### src/rtl/div_float_seq.sv
// div_float_seq: sequential IEEE-754 single-precision divider.
// Restoring division (one quotient bit per cycle), truncating, denormals flushed to zero.
module div_float_seq (
    input  logic        clk,
    input  logic        rst,
    input  logic        start,
    input  logic [31:0] dnd,
    input  logic [31:0] der,
    output logic        busy,
    output logic        done,
    output logic [31:0] quo,
    output logic        err
);
    typedef enum logic [1:0] {IDLE, ITER, NORM, SPEC} state_t;
    state_t state_q, state_d;
    logic              s_q, s_d, err_q, err_d, done_q, done_d;
    logic [7:0]        ea_q, ea_d, eb_q, eb_d;
    logic signed [9:0] e_q, e_d, en;
    logic [23:0]       m2_q, m2_d;
    logic [25:0]       r_q, r_d, diff;
    logic [24:0]       q_q, q_d;
    logic [4:0]        cnt_q, cnt_d;
    logic [31:0]       quo_q, quo_d;
    logic [22:0]       man;
    logic              ge, special;

    always_ff @(posedge clk) begin
        if (rst) begin
            state_q <= IDLE;
            s_q     <= 1'b0;
            ea_q    <= '0;
            eb_q    <= '0;
            e_q     <= '0;
            m2_q    <= '0;
            r_q     <= '0;
            q_q     <= '0;
            cnt_q   <= '0;
            quo_q   <= '0;
            err_q   <= 1'b0;
            done_q  <= 1'b0;
        end else begin
            state_q <= state_d;
            s_q     <= s_d;
            ea_q    <= ea_d;
            eb_q    <= eb_d;
            e_q     <= e_d;
            m2_q    <= m2_d;
            r_q     <= r_d;
            q_q     <= q_d;
            cnt_q   <= cnt_d;
            quo_q   <= quo_d;
            err_q   <= err_d;
            done_q  <= done_d;
        end
    end

    assign special = dnd[30:23] == 8'd0 || dnd[30:23] == 8'd255 ||
                     der[30:23] == 8'd0 || der[30:23] == 8'd255;

    always_comb begin
        state_d = state_q;
        case (state_q)
            IDLE:    if (start) state_d = special ? SPEC : ITER;
            ITER:    if (cnt_q == 5'd24) state_d = NORM;
            default: state_d = IDLE;
        endcase
    end

    always_comb begin
        busy = state_q != IDLE;
        done = done_q;
        quo  = quo_q;
        err  = err_q;
    end

    // A leading quotient bit of 0 means the quotient is in [0.5,1): shift once more.
    assign diff = r_q - {2'b00, m2_q};
    assign ge   = r_q >= {2'b00, m2_q};
    assign man  = q_q[24] ? q_q[23:1] : q_q[22:0];
    assign en   = q_q[24] ? e_q : e_q - 10'sd1;

    always_comb begin
        s_d    = s_q;
        ea_d   = ea_q;
        eb_d   = eb_q;
        e_d    = e_q;
        m2_d   = m2_q;
        r_d    = r_q;
        q_d    = q_q;
        cnt_d  = cnt_q;
        quo_d  = quo_q;
        err_d  = err_q;
        done_d = 1'b0;
        case (state_q)
            IDLE: if (start) begin
                s_d   = dnd[31] ^ der[31];
                ea_d  = dnd[30:23];
                eb_d  = der[30:23];
                e_d   = $signed({2'b00, dnd[30:23]}) - $signed({2'b00, der[30:23]}) + 10'sd127;
                m2_d  = {1'b1, der[22:0]};
                r_d   = {3'b001, dnd[22:0]};
                q_d   = '0;
                cnt_d = '0;
            end
            ITER: begin
                r_d   = ge ? diff << 1 : r_q << 1;
                q_d   = {q_q[23:0], ge};
                cnt_d = cnt_q == 5'd24 ? 5'd0 : cnt_q + 5'd1;
            end
            NORM: begin
                done_d = 1'b1;
                err_d  = en >= 10'sd255 || en <= 10'sd0;
                quo_d  = en >= 10'sd255 ? {s_q, 8'hFF, 23'd0} :
                         en <= 10'sd0   ? {s_q, 31'd0} : {s_q, en[7:0], man};
            end
            default: begin
                done_d = 1'b1;
                err_d  = ea_q == 8'd255 || eb_q == 8'd255 || eb_q == 8'd0;
                quo_d  = (ea_q == 8'd255 || eb_q == 8'd255) ? 32'h7FC00000 :
                         eb_q == 8'd0 ? {s_q, 8'hFF, 23'd0} : {s_q, 31'd0};
            end
        endcase
    end
endmodule

### config.mk
export PLATFORM = ihp-sg13g2
export DESIGN_NAME = div_float_seq
export DESIGN_NICKNAME = d
export VERILOG_FILES = /design/src/rtl/div_float_seq.sv
export SDC_FILE = /design/constraint.sdc
export NUM_CORES = 1
export LEC_CHECK = 0
export ABC_AREA = 1
export BUFFER_PORTS_ARGS = -buffer_cell sg13g2_buf_2
export CAP_MARGIN = 20
export CORE_MARGIN = 30
export CORE_UTILIZATION = 24
export DETAILED_ROUTE_END_ITERATION = 10
export PLACE_DENSITY = 0.39
export SYNTH_ARGS = -nofsm -noshare
export SYNTH_HDL_FRONTEND = slang
export SYNTH_SLANG_ARGS = --single-unit
### constraint.sdc
create_clock -name clk -period 3 [get_ports clk]
set_input_delay 0.6 -clock clk [delete_from_list [all_inputs] [get_ports clk]]
set_output_delay 0.6 -clock clk [all_outputs]
set_load 0.1 [all_outputs]
==> results.tsv, run 1 <==
stage	metric	value	unit
status	status	finished with violations	
status	failing checks	fanout limit	
timing	pins over their fanout limit	1	
final_layout	Final nets	1413	
detailed_routing	Vias	7267	
detailed_routing	DRC viols	0	
clock_network	H-tree depth	5	
timing	Final period util	0.863	
yosys	Mean Syn Cell Area	14.6	sq um
detailed_routing	drt pass-1 iters	4	
clock_network	Clock Tree Root	buf_8	
clock_network	clock latency on the worst-skew pair	0.38	ns
final_layout	Area Growth Syn to Fin	23.8	%
detailed_routing	Vias/cell	5.35	
clock_network	Clock Path Buffers	3	
yosys	cells after synthesis	1029	
critical_path	crit path capture type	flop	
clock_network	clock sink total	143	
die	initial core utilization	0.241	
detailed_routing	Total Wirelength	34800	um
critical_path	slowest CP cell	dfrbpq_1	
grt	vias in the first global route	7950	
critical_path	critical path arrival	2.84	ns
die	Die H	310	um
critical_path	CP Class	reg2reg	
critical_path	reg-to-reg slack, setup	0.41	ns
grt	total global routing overflow	0	
detailed_routing	Antenna Violating Nets Remaining	0	
timing	worst-margin pin slew	0.442	ns
final_layout	Layout fillers	4364	
power	Power Density	349	mW/mm^2
min_path	hold path startpoint	cnt_q[2]	
timing	Hold Vio Cnt, Final	0	
power	static leakage	2.78	uW
critical_path	Crit Path Max Fanout	8	
critical_path	Required @ worst endpoint	3.25	ns
grt	initial antenna violation count	0	
yosys	total number of yosys warnings	1	
timing	RSZ-0062 raised after global routing	no	
critical_path	worst reg2reg path depth	29	
die	Die X	310	um
critical_path	cell mode on critical path	nand2_2	
final_layout	Antenna Cells	0	
critical_path	worst r2r dst	r_q[19]	
clock_network	Inserted Clock Buffers	49	
die	row count	66	
timing	Slew Viols, Final	0	
die	core area	0.0623	sq mm
detailed_routing	DRT iter0 DRCs	242	
placement	Cell Area, Placed	0.0170	sq mm
timing	Clock Skews	0.00755	ns
die	die area	0.0963	sq mm
timing	fmax	386	MHz
job	MaxCap Viol Count	0	
yosys	Cell variety after synth	36	
detailed_routing	WL per Instance	25.6	um
critical_path	CP startpoint kind	flop	
yosys	Post-Syn Area	0.0150	sq mm
critical_path	crit path to	r_q[19]	
placement	GPL Wtd Cong	0.507	
critical_path	Worst Setup SP	r_q[1]	
grt	first-pass GRT wire length	54200	um
grt	largest net degree at the start of global routing	17	
placement	I/O Buffers	101	
die	Tap Count	0	
critical_path	crit-path max cell delay	0.23	ns
placement	DP HPWL	27600	um
die	Top Ports	102	
timing	Fin Setup TNS	0	ns
final_layout	share of cells above drive strength 1	0.149	
yosys	Top FF cell, synth	dfrbpq_1	
yosys	Seq/Total Area, Yosys	0.466	
clock_network	TritonCTS clock tree	built	
clock_network	Worst-path clk slew	0.03	ns
critical_path	RR Startpoint	r_q[1]	
min_path	min-delay worst type	reg2reg	
timing	Setup violations, final	0	
timing	Slew Limit Headroom	0.824	
timing	minimum clock period	2.59	ns
grt	Total Routing Usage GR	0.0480	
final_layout	Post-Layout Inst Area	0.0186	sq mm
yosys	Synth Register Bits	143	
power	Worst VDD drop	4.33	mV
through the flow:
stage | total power, uW | setup slack [ns] | cells | util | hold slack [ns]
floorplan | 3940 | 0.848 | 1171 | - | 0.263
global placement | 4210 | 0.335 | 1293 | 0.273 | 0.287
detailed placement | 4200 | 0.262 | 1293 | 0.273 | 0.289
CTS | 6570 | 0.230 | 1357 | 0.299 | 0.297
global route | 6850 | 0.00770 | 1359 | 0.299 | 0.310
finish | 6500 | 0.410 | 1359 | 0.299 | 0.292
per-layer routing:
layer / wire (um) / share of wire / up-vias / global-route usage
Metal2: 18400 / 0.53 / 3173 / 0.112
Metal1: - / - / 4067 / -
Metal5: 0 / 0 / - / 0
Metal4: 134 / 0.0039 / 0 / 0
Metal3: 16200 / 0.47 / 27 / 0.0825
synth_stat cells, types with 6 or more instances:
master / number / share of area
a21oi_1: 142 / 0.086
nand4_1: 13 / 0.0094
xor2_1: 15 / 0.014
a21oi_2: 21 / 0.020
a22oi_1: 27 / 0.019
nand2b_1: 11 / 0.0066
nor2_1: 102 / 0.049
nand3_1: 37 / 0.022
dfrbpq_1: 143 / 0.47
nor2b_1: 18 / 0.011
and2_1: 6 / 0.0036
mux2_1: 17 / 0.021
nor4_1: 8 / 0.0058
xnor2_1: 33 / 0.032
o21ai_1: 144 / 0.087
inv_1: 117 / 0.042
nand2_2: 18 / 0.013
buf_1: 50 / 0.024
nand2_1: 74 / 0.036
how the worst min path moves through the flow:
stage / to / slack (ns) / cells past startpoint
5_1_grt: quo[16] / 0.31 / 2
4_1_cts: cnt_q[2] / 0.30 / 2
3_5_place_dp: cnt_q[2] / 0.29 / 2
2_1_floorplan: cnt_q[4] / 0.26 / 1
6_report: cnt_q[2] / 0.29 / 2
3_3_place_gp: cnt_q[2] / 0.29 / 2
layout make-up:
cell class              count  area [sq um]  area share
flip-flops and latches    143          7010       0.376
multi-input cells         704          6770       0.364
repair buffers            184          1540      0.0829
clock buffers              49          1500      0.0808
tie cells                 143          1040      0.0558
inverters                 121           673      0.0362
clock inverters            15          81.6     0.00439
timing repair:
action,CTS,global route
endpoints found under the setup margin,0,15
gates resized for setup,0,1
setup buffers,0,2
hold buffers,0,0
report_power, final:
group / internal, uW / switching (uW) / total, uW
logic: 440 / 830 / 1270
clock network: 1600 / 733 / 2330
registers: 2810 / 90.9 / 2900
critical path: cells and delay by family (launching register included):
kind                   cells  cell delay (ns)
AOI/OAI and AO/OA          5             0.48
buffers and inverters      2             0.26
DFF                        1             0.23
and+or+nand+nor           22             1.50
cells by family after synthesis:
logic type	share of synthesized area
AOI/OAI and AO/OA	0.216
xor gates and xnor gates	0.0463
buffers and inverters	0.0834
DFF	0.466
muxes	0.0205
other	0.000483
and+or+nand+nor	0.167
sequential cells by signal, summed over array words and instances, names as in the netlist:
name,flops
quo,32
state_q,2
ea_q,8
eb_q,8
err,1
m2_q,24
e_q,10
q_q,25
r_q,26
cnt_q,5
done,1
s_q,1
cell usage in the layout (no fill, tap or decap), types with 2 or more instances in the layout:
cell	count
inv_2	2
buf_16	16
xnor2_1	33
buf_8	34
nand2b_1	11
nand3b_1	2
nand4_1	13
xor2_1	15
a21oi_2	21
inv_4	2
nor2b_1	18
o21ai_1	144
tiehi	143
nor2_2	2
mux2_1	17
nor2_1	102
buf_2	105
buf_1	78
nor4_1	8
nor3_1	5
dfrbpq_1	143
nand2_2	18
a221oi_1	3
a22oi_1	27
a21oi_1	142
and2_1	6
nand3_1	37
inv_1	132
nand2_1	74
Note: power is estimated with default switching activity, not from simulation.
==> inputs of run 2 (changes only) <==
--- a/config.mk
+++ b/config.mk
@@ -11,7 +11,7 @@
 export CORE_MARGIN = 30
 export CORE_UTILIZATION = 24
 export DETAILED_ROUTE_END_ITERATION = 10
-export PLACE_DENSITY = 0.39
+export PLACE_DENSITY = 0.41
 export SYNTH_ARGS = -nofsm -noshare
 export SYNTH_HDL_FRONTEND = slang
 export SYNTH_SLANG_ARGS = --single-unit
==> constraint.sdc (replaced) <==
create_clock -name clk -period 2.2 [get_ports clk]
set_input_delay 0.44 -clock clk [delete_from_list [all_inputs] [get_ports clk]]
set_output_delay 0.44 -clock clk [all_outputs]
set_load 0.1 [all_outputs]
==> results.tsv, run 2 (synthesized netlist as in run 1, its figures left out) <==
stage	metric	value	unit	change
detailed_routing	Vias/cell	5.27		-1.5%
grt	largest net degree at the start of global routing	17		unchanged
final_layout	share of cells above drive strength 1	0.163		+0.0140
timing	minimum clock period	2.36	ns	-0.228 ns
clock_network	Worst-path clk slew	0.03	ns	about the same
critical_path	CP Class	reg2reg		
final_layout	max reg flops	32		unchanged
job	MaxCap Viol Count	0		unchanged
critical_path	number of cells on the critical path	32		+10%
die	Die H	310	um	unchanged
min_path	hold depth	3		+1
clock_network	clock latency on the worst-skew pair	0.38	ns	about the same
detailed_routing	DRC viols	0		unchanged
die	Top Ports	102		unchanged
grt	initial antenna violation count	0		unchanged
clock_network	Clock Tree Root	buf_8		
placement	DP HPWL	27600	um	+0.31%
timing	worst setup margin	-0.162	ns	-0.572 ns
detailed_routing	DRT iter0 DRCs	295		+22%
status	failing checks	fanout limit, setup timing		
critical_path	crit-path max cell delay	0.18	ns	-0.05 ns
detailed_routing	Vias	7573		+4.2%
timing	worst-margin pin slew	0.471	ns	+0.0290 ns
timing	pins over their fanout limit	1		unchanged
final_layout	Final nets	1492		+5.6%
power	Worst VDD drop	8.66	mV	+100%
die	core area	0.0623	sq mm	unchanged
clock_network	TritonCTS clock tree	built		
timing	Hold Vio Cnt, Final	0		unchanged
timing	RSZ-0062 raised after global routing	yes		
power	static leakage	2.74	uW	-1.3%
clock_network	Clock Path Buffers	3		unchanged
clock_network	clock sink total	143		unchanged
final_layout	Seq. cell area	0.00701	sq mm	about the same
timing	Setup violations, final	26		+26
placement	I/O Buffers	101		unchanged
power	Power Density	479	mW/mm^2	+37%
timing	Final period util	1.07		+0.210
grt	first-pass GRT wire length	54000	um	-0.39%
critical_path	Crit Path Max Fanout	3		-5
detailed_routing	WL per Instance	24.8	um	-3.2%
final_layout	most common cell after layout, fill and taps aside	buf_1		
timing	Clock Skews	0.00549	ns	-0.00206 ns
final_layout	Layout fillers	4319		-1.0%
die	Tap Count	0		unchanged
critical_path	Worst Path Buf+Inv	19		+17
final_layout	Antenna Cells	0		unchanged
placement	GPL Wtd Cong	0.502		-1.0%
critical_path	CP top delay family	buffers and inverters		
status	status	finished with violations		
critical_path	slowest CP cell	dfrbpq_1		
timing	Slew Limit Headroom	0.812		-0.0116
detailed_routing	Total Wirelength	35600	um	+2.4%
final_layout	Multi-input gate area	0.00685	sq mm	+1.2%
min_path	min-delay worst type	in2reg		
clock_network	H-tree depth	5		unchanged
final_layout	Area Growth Syn to Fin	29.5	%	
final_layout	most frequent cells in the layout	buf_1 (146), o21ai_1 (144), tiehi (143), dfrbpq_1 (142), a21oi_1 (138)		
critical_path	CP startpoint kind	flop		
critical_path	crit path capture type	flop		
timing	Fin Setup TNS	-2.21	ns	-2.21 ns
detailed_routing	drt pass-1 iters	4		unchanged
timing	fmax	423	MHz	+9.7%
grt	total global routing overflow	0		unchanged
detailed_routing	Antenna Violating Nets Remaining	0		unchanged
grt	Total Routing Usage GR	0.0484		+0.000369
critical_path	critical path arrival	2.62	ns	-0.22 ns
timing	final hold slack	0.223	ns	-0.0688 ns
final_layout	Layout Utilization	0.313		+0.0137
critical_path	Required @ worst endpoint	2.46	ns	-0.79 ns
die	initial core utilization	0.241		unchanged
grt	vias in the first global route	8117		+2.1%
clock_network	Inserted Clock Buffers	49		unchanged
critical_path	worst reg2reg path depth	32		+10%
timing	Slew Viols, Final	0		unchanged
die	die area	0.0963	sq mm	unchanged
die	Die X	310	um	unchanged
die	row count	66		unchanged
critical_path	cell mode on critical path	buf_1		
run 2: final cells by class:
class	count	share of cell area
clock inverters	15	0.00420
flip-flops and latches	143	0.360
tie cells	143	0.0533
multi-input cells	704	0.352
repair buffers	263	0.119
clock buffers	49	0.0773
inverters	121	0.0346
run 2: worst paths after layout:
kind	from	slack, ns	endpoint
worst max-delay path	m2_q[1]	-0.16	r_q[7]
worst min-delay path	der[8]	0.22	m2_q[8]
worst max register to register	m2_q[1]	-0.16	r_q[7]
worst min register to register	cnt_q[2]	0.29	cnt_q[2]
run 2: power breakdown:
group | total, uW | switching (uW) | internal, uW
sequential | 3950 | 119 | 3830
clock | 3170 | 993 | 2180
combinational | 2200 | 1280 | 926
run 2: routing by layer:
layer / GRT usage / vias up / routed length, um
Metal2: 0.113 / 3321 / 19000
Metal3: 0.0829 / 29 / 16400
Metal5: 0 / - / 4
Metal4: 0 / 2 / 212
Metal1: - / 4221 / -
run 2: worst register-to-register path, delay by kind of cell, from the launching register on:
family / cells / stage delay [ns]
flip-flops: 1 / 0.18
buffers and inverters: 19 / 1.19
XOR/XNOR: 1 / 0.12
AO/OA/AOI/OAI: 4 / 0.28
AND/OR/NAND/NOR: 8 / 0.45
run 2: repair_timing:
action                                 CTS  global route
pin swaps                                9            18
setup buffers                           35             9
setup endpoints to repair               26            53
hold buffers                             0             0
gates resized for setup                  3            27
cloned                                   0             0
endpoints found under the hold margin    0             0
run 2: metrics by stage:
step / cells / instance area [sq um] / worst slack (ns) / power (uW)
floorplan: 1171 / 16100 / 0.0483 / 5370
global placement: 1335 / 17400 / -0.0653 / 5920
detailed placement: 1335 / 17400 / -0.121 / 5920
CTS: 1433 / 19300 / -0.144 / 9300
global route: 1438 / 19500 / -0.366 / 9790
finish: 1438 / 19500 / -0.162 / 9320
==> inputs of run 3 (changes only) <==
--- a/config.mk
+++ b/config.mk
@@ -8,6 +8,7 @@
 export ABC_AREA = 1
 export BUFFER_PORTS_ARGS = -buffer_cell sg13g2_buf_2
 export CAP_MARGIN = 20
+export CORE_ASPECT_RATIO = 1.25
 export CORE_MARGIN = 30
 export CORE_UTILIZATION = 24
 export DETAILED_ROUTE_END_ITERATION = 10
==> results.tsv, run 3 (synthesized netlist as in run 1, its figures left out) <==
stage	metric	value	unit	change
detailed_routing	Antenna Violating Nets Remaining	0		unchanged
final_layout	Post-Layout Inst Area	0.0196	sq mm	+0.46%
final_layout	Seq. cell area	0.00701	sq mm	about the same
detailed_routing	Vias/cell	5.27		about the same
final_layout	share of cells above drive strength 1	0.159		-0.00458
critical_path	CP startpoint kind	flop		
status	status	finished with violations		
timing	Hold Vio Cnt, Final	0		unchanged
clock_network	H-tree depth	5		unchanged
min_path	min-delay worst type	in2reg		
grt	grt Metal3 use	0.0830		+0.000139
detailed_routing	DRC viols	0		unchanged
timing	final hold slack	0.236	ns	+0.0135 ns
die	row count	73		+11%
placement	I/O Buffers	101		unchanged
critical_path	crit path capture type	flop		
critical_path	cell mode on critical path	buf_1		
grt	Total Routing Usage GR	0.0494		+0.00103
critical_path	Required @ worst endpoint	2.45	ns	about the same
critical_path	slowest CP cell	dfrbpq_2		
power	Worst VDD drop	10.3	mV	+19%
power	switching share of total power	0.256		-0.000464
timing	Final period util	1.05		-0.0277
power	Clk pwr share	0.339		about the same
grt	Top Usage Layer GRT	Metal2		
clock_network	clock latency on the worst-skew pair	0.38	ns	about the same
final_layout	most frequent cells in the layout	buf_1 (157), o21ai_1 (144), tiehi (143), dfrbpq_1 (141), a21oi_1 (138)		
grt	initial antenna violation count	0		unchanged
final_layout	Antenna Cells	0		unchanged
timing	minimum clock period	2.30	ns	-0.0609 ns
detailed_routing	Detail Route Metal4 WL	251	um	+18%
final_layout	most common cell after layout, fill and taps aside	buf_1		
power	Switch Pwr	2400	uW	+0.49%
die	die area	0.0965	sq mm	+0.19%
die	Tap Count	0		unchanged
detailed_routing	WL per Instance	24.8	um	about the same
power	Power Density	480	mW/mm^2	+0.22%
clock_network	Inserted Clock Buffers	49		unchanged
placement	Cell Area, Placed	0.0174	sq mm	-0.15%
detailed_routing	Total Wirelength	35800	um	+0.65%
timing	pins over their fanout limit	1		unchanged
clock_network	TritonCTS clock tree	built		
critical_path	Crit Path Max Fanout	2		-1
final_layout	Multi-input gate area	0.00683	sq mm	-0.26%
clock_network	Worst-path clk slew	0.03	ns	about the same
die	core area	0.0616	sq mm	-1.1%
timing	Slew Limit Headroom	0.825		+0.0124
status	failing checks	fanout limit, setup timing		
timing	fmax	435	MHz	+2.6%
detailed_routing	Metal2 WL	19200	um	+0.63%
clock_network	Hold Buf Count CTS	0		unchanged
timing	RSZ-0062 raised after global routing	yes		
final_layout	max reg flops	32		unchanged
critical_path	CP Class	reg2reg		
power	static leakage	2.69	uW	-1.7%
job	MaxCap Viol Count	0		unchanged
detailed_routing	Vias	7625		+0.69%
final_layout	Area Growth Syn to Fin	30.1	%	
timing	worst setup margin	-0.101	ns	+0.0609 ns
grt	first-pass GRT wire length	54700	um	+1.4%
final_layout	Layout fillers	4254		-1.5%
timing	worst-margin pin slew	0.440	ns	-0.0312 ns
detailed_routing	Metal3 WL	16400	um	+0.46%
grt	vias in the first global route	8111		-0.074%
timing	Setup violations, final	23		-12%
power	Int Power	6980	uW	+0.74%
placement	DP HPWL	28300	um	+2.3%
die	initial core utilization	0.244		+0.00267
timing	Clock Skews	0.00977	ns	+0.00428 ns
timing	Fin Setup TNS	-1.58	ns	+0.628 ns
clock_network	Clock Tree Root	buf_8		
grt	total global routing overflow	0		unchanged
grt	largest net degree at the start of global routing	17		unchanged
final_layout	Final nets	1502		+0.67%
die	Die X	284	um	-8.5%
die	Top Ports	102		unchanged
critical_path	reg-to-reg slack, setup	-0.10	ns	+0.06 ns
power	Flop pwr share	0.420		-0.003
placement	GPL Wtd Cong	0.512		+2.0%
detailed_routing	drt pass-1 iters	4		unchanged
timing	Slew Viols, Final	0		unchanged
clock_network	clock sink total	143		unchanged
grt	GR Layer Usage Metal4	0		unchanged
power	logic gate share of total power	0.241		+0.005
clock_network	Clock Path Buffers	3		unchanged
die	Die H	340	um	+9.5%
detailed_routing	DRT iter0 DRCs	263		-11%
critical_path	critical path arrival	2.55	ns	-0.07 ns
critical_path	crit-path max cell delay	0.19	ns	about the same
grt	GRT Metal2 Usage	0.118		+0.00435
-- run 3: changes by cell type in the layout (fill, tap and decap cells not counted), sizes merged --
cell	previous run	this run
buf	312	322
-- run 3: power by group through the flow --
stage	clock (uW)	sequential (uW)	combinational (uW)
final	3180	3950	2260
after global routing	3380	3970	2530
after CTS	3250	3950	2200
after detailed placement	0	3980	1930
after global placement	0	3970	1940
after floorplan	0	3980	1390
-- run 3: path summary, 6_finish.rpt --
| path | start | endpoint | cells past startpoint |
|---|---|---|---|
| worst max register to register | m2_q[0] | r_q[13] | 32 |
| worst min register to register | cnt_q[4] | cnt_q[4] | 1 |
| worst min-delay path | der[9] | m2_q[9] | 3 |
| worst max-delay path | m2_q[0] | r_q[13] | 32 |
-- run 3: routing by layer --
layer | part of all wire | vias up
Metal1 | - | 4248
Metal2 | 0.53 | 3333
Metal3 | 0.46 | 44
Metal4 | 0.0070 | 0
Metal5 | 0 | -
-- run 3: repair_timing --
| item | 4_1_cts | 5_1_grt |
|---|---|---|
| endpoints found under the setup margin | 38 | 49 |
| pin swaps | 16 | 19 |
| setup buffers | 41 | 17 |
| gates resized for setup | 16 | 14 |
-- run 3: worst max-delay path, delay by kind of cell (launching register included) --
kind                   cells  cell delay, ns
and+or+nand+nor           14            0.76
AOI/OAI and AO/OA          5            0.45
buffers and inverters     13            0.78
DFF                        1            0.19
-- run 3: final cells by class --
class / count / area share
multi-input combinational: 704 / 0.349
clock inverter: 15 / 0.00418
inverter: 121 / 0.0350
sequential: 143 / 0.358
tie: 143 / 0.0531
timing repair buffer: 273 / 0.123
clock buffer: 49 / 0.0769
-- run 3: through the flow --
stage / setup WS, ns / util / total power [uW] / instances
2_1_floorplan: 0.0483 / - / 5370 / 1171
3_3_place_gp: -0.106 / 0.282 / 5910 / 1334
3_5_place_dp: -0.170 / 0.282 / 5910 / 1334
4_1_cts: -0.115 / 0.315 / 9400 / 1436
5_1_grt: -0.379 / 0.317 / 9880 / 1448
6_report: -0.101 / 0.317 / 9390 / 1448
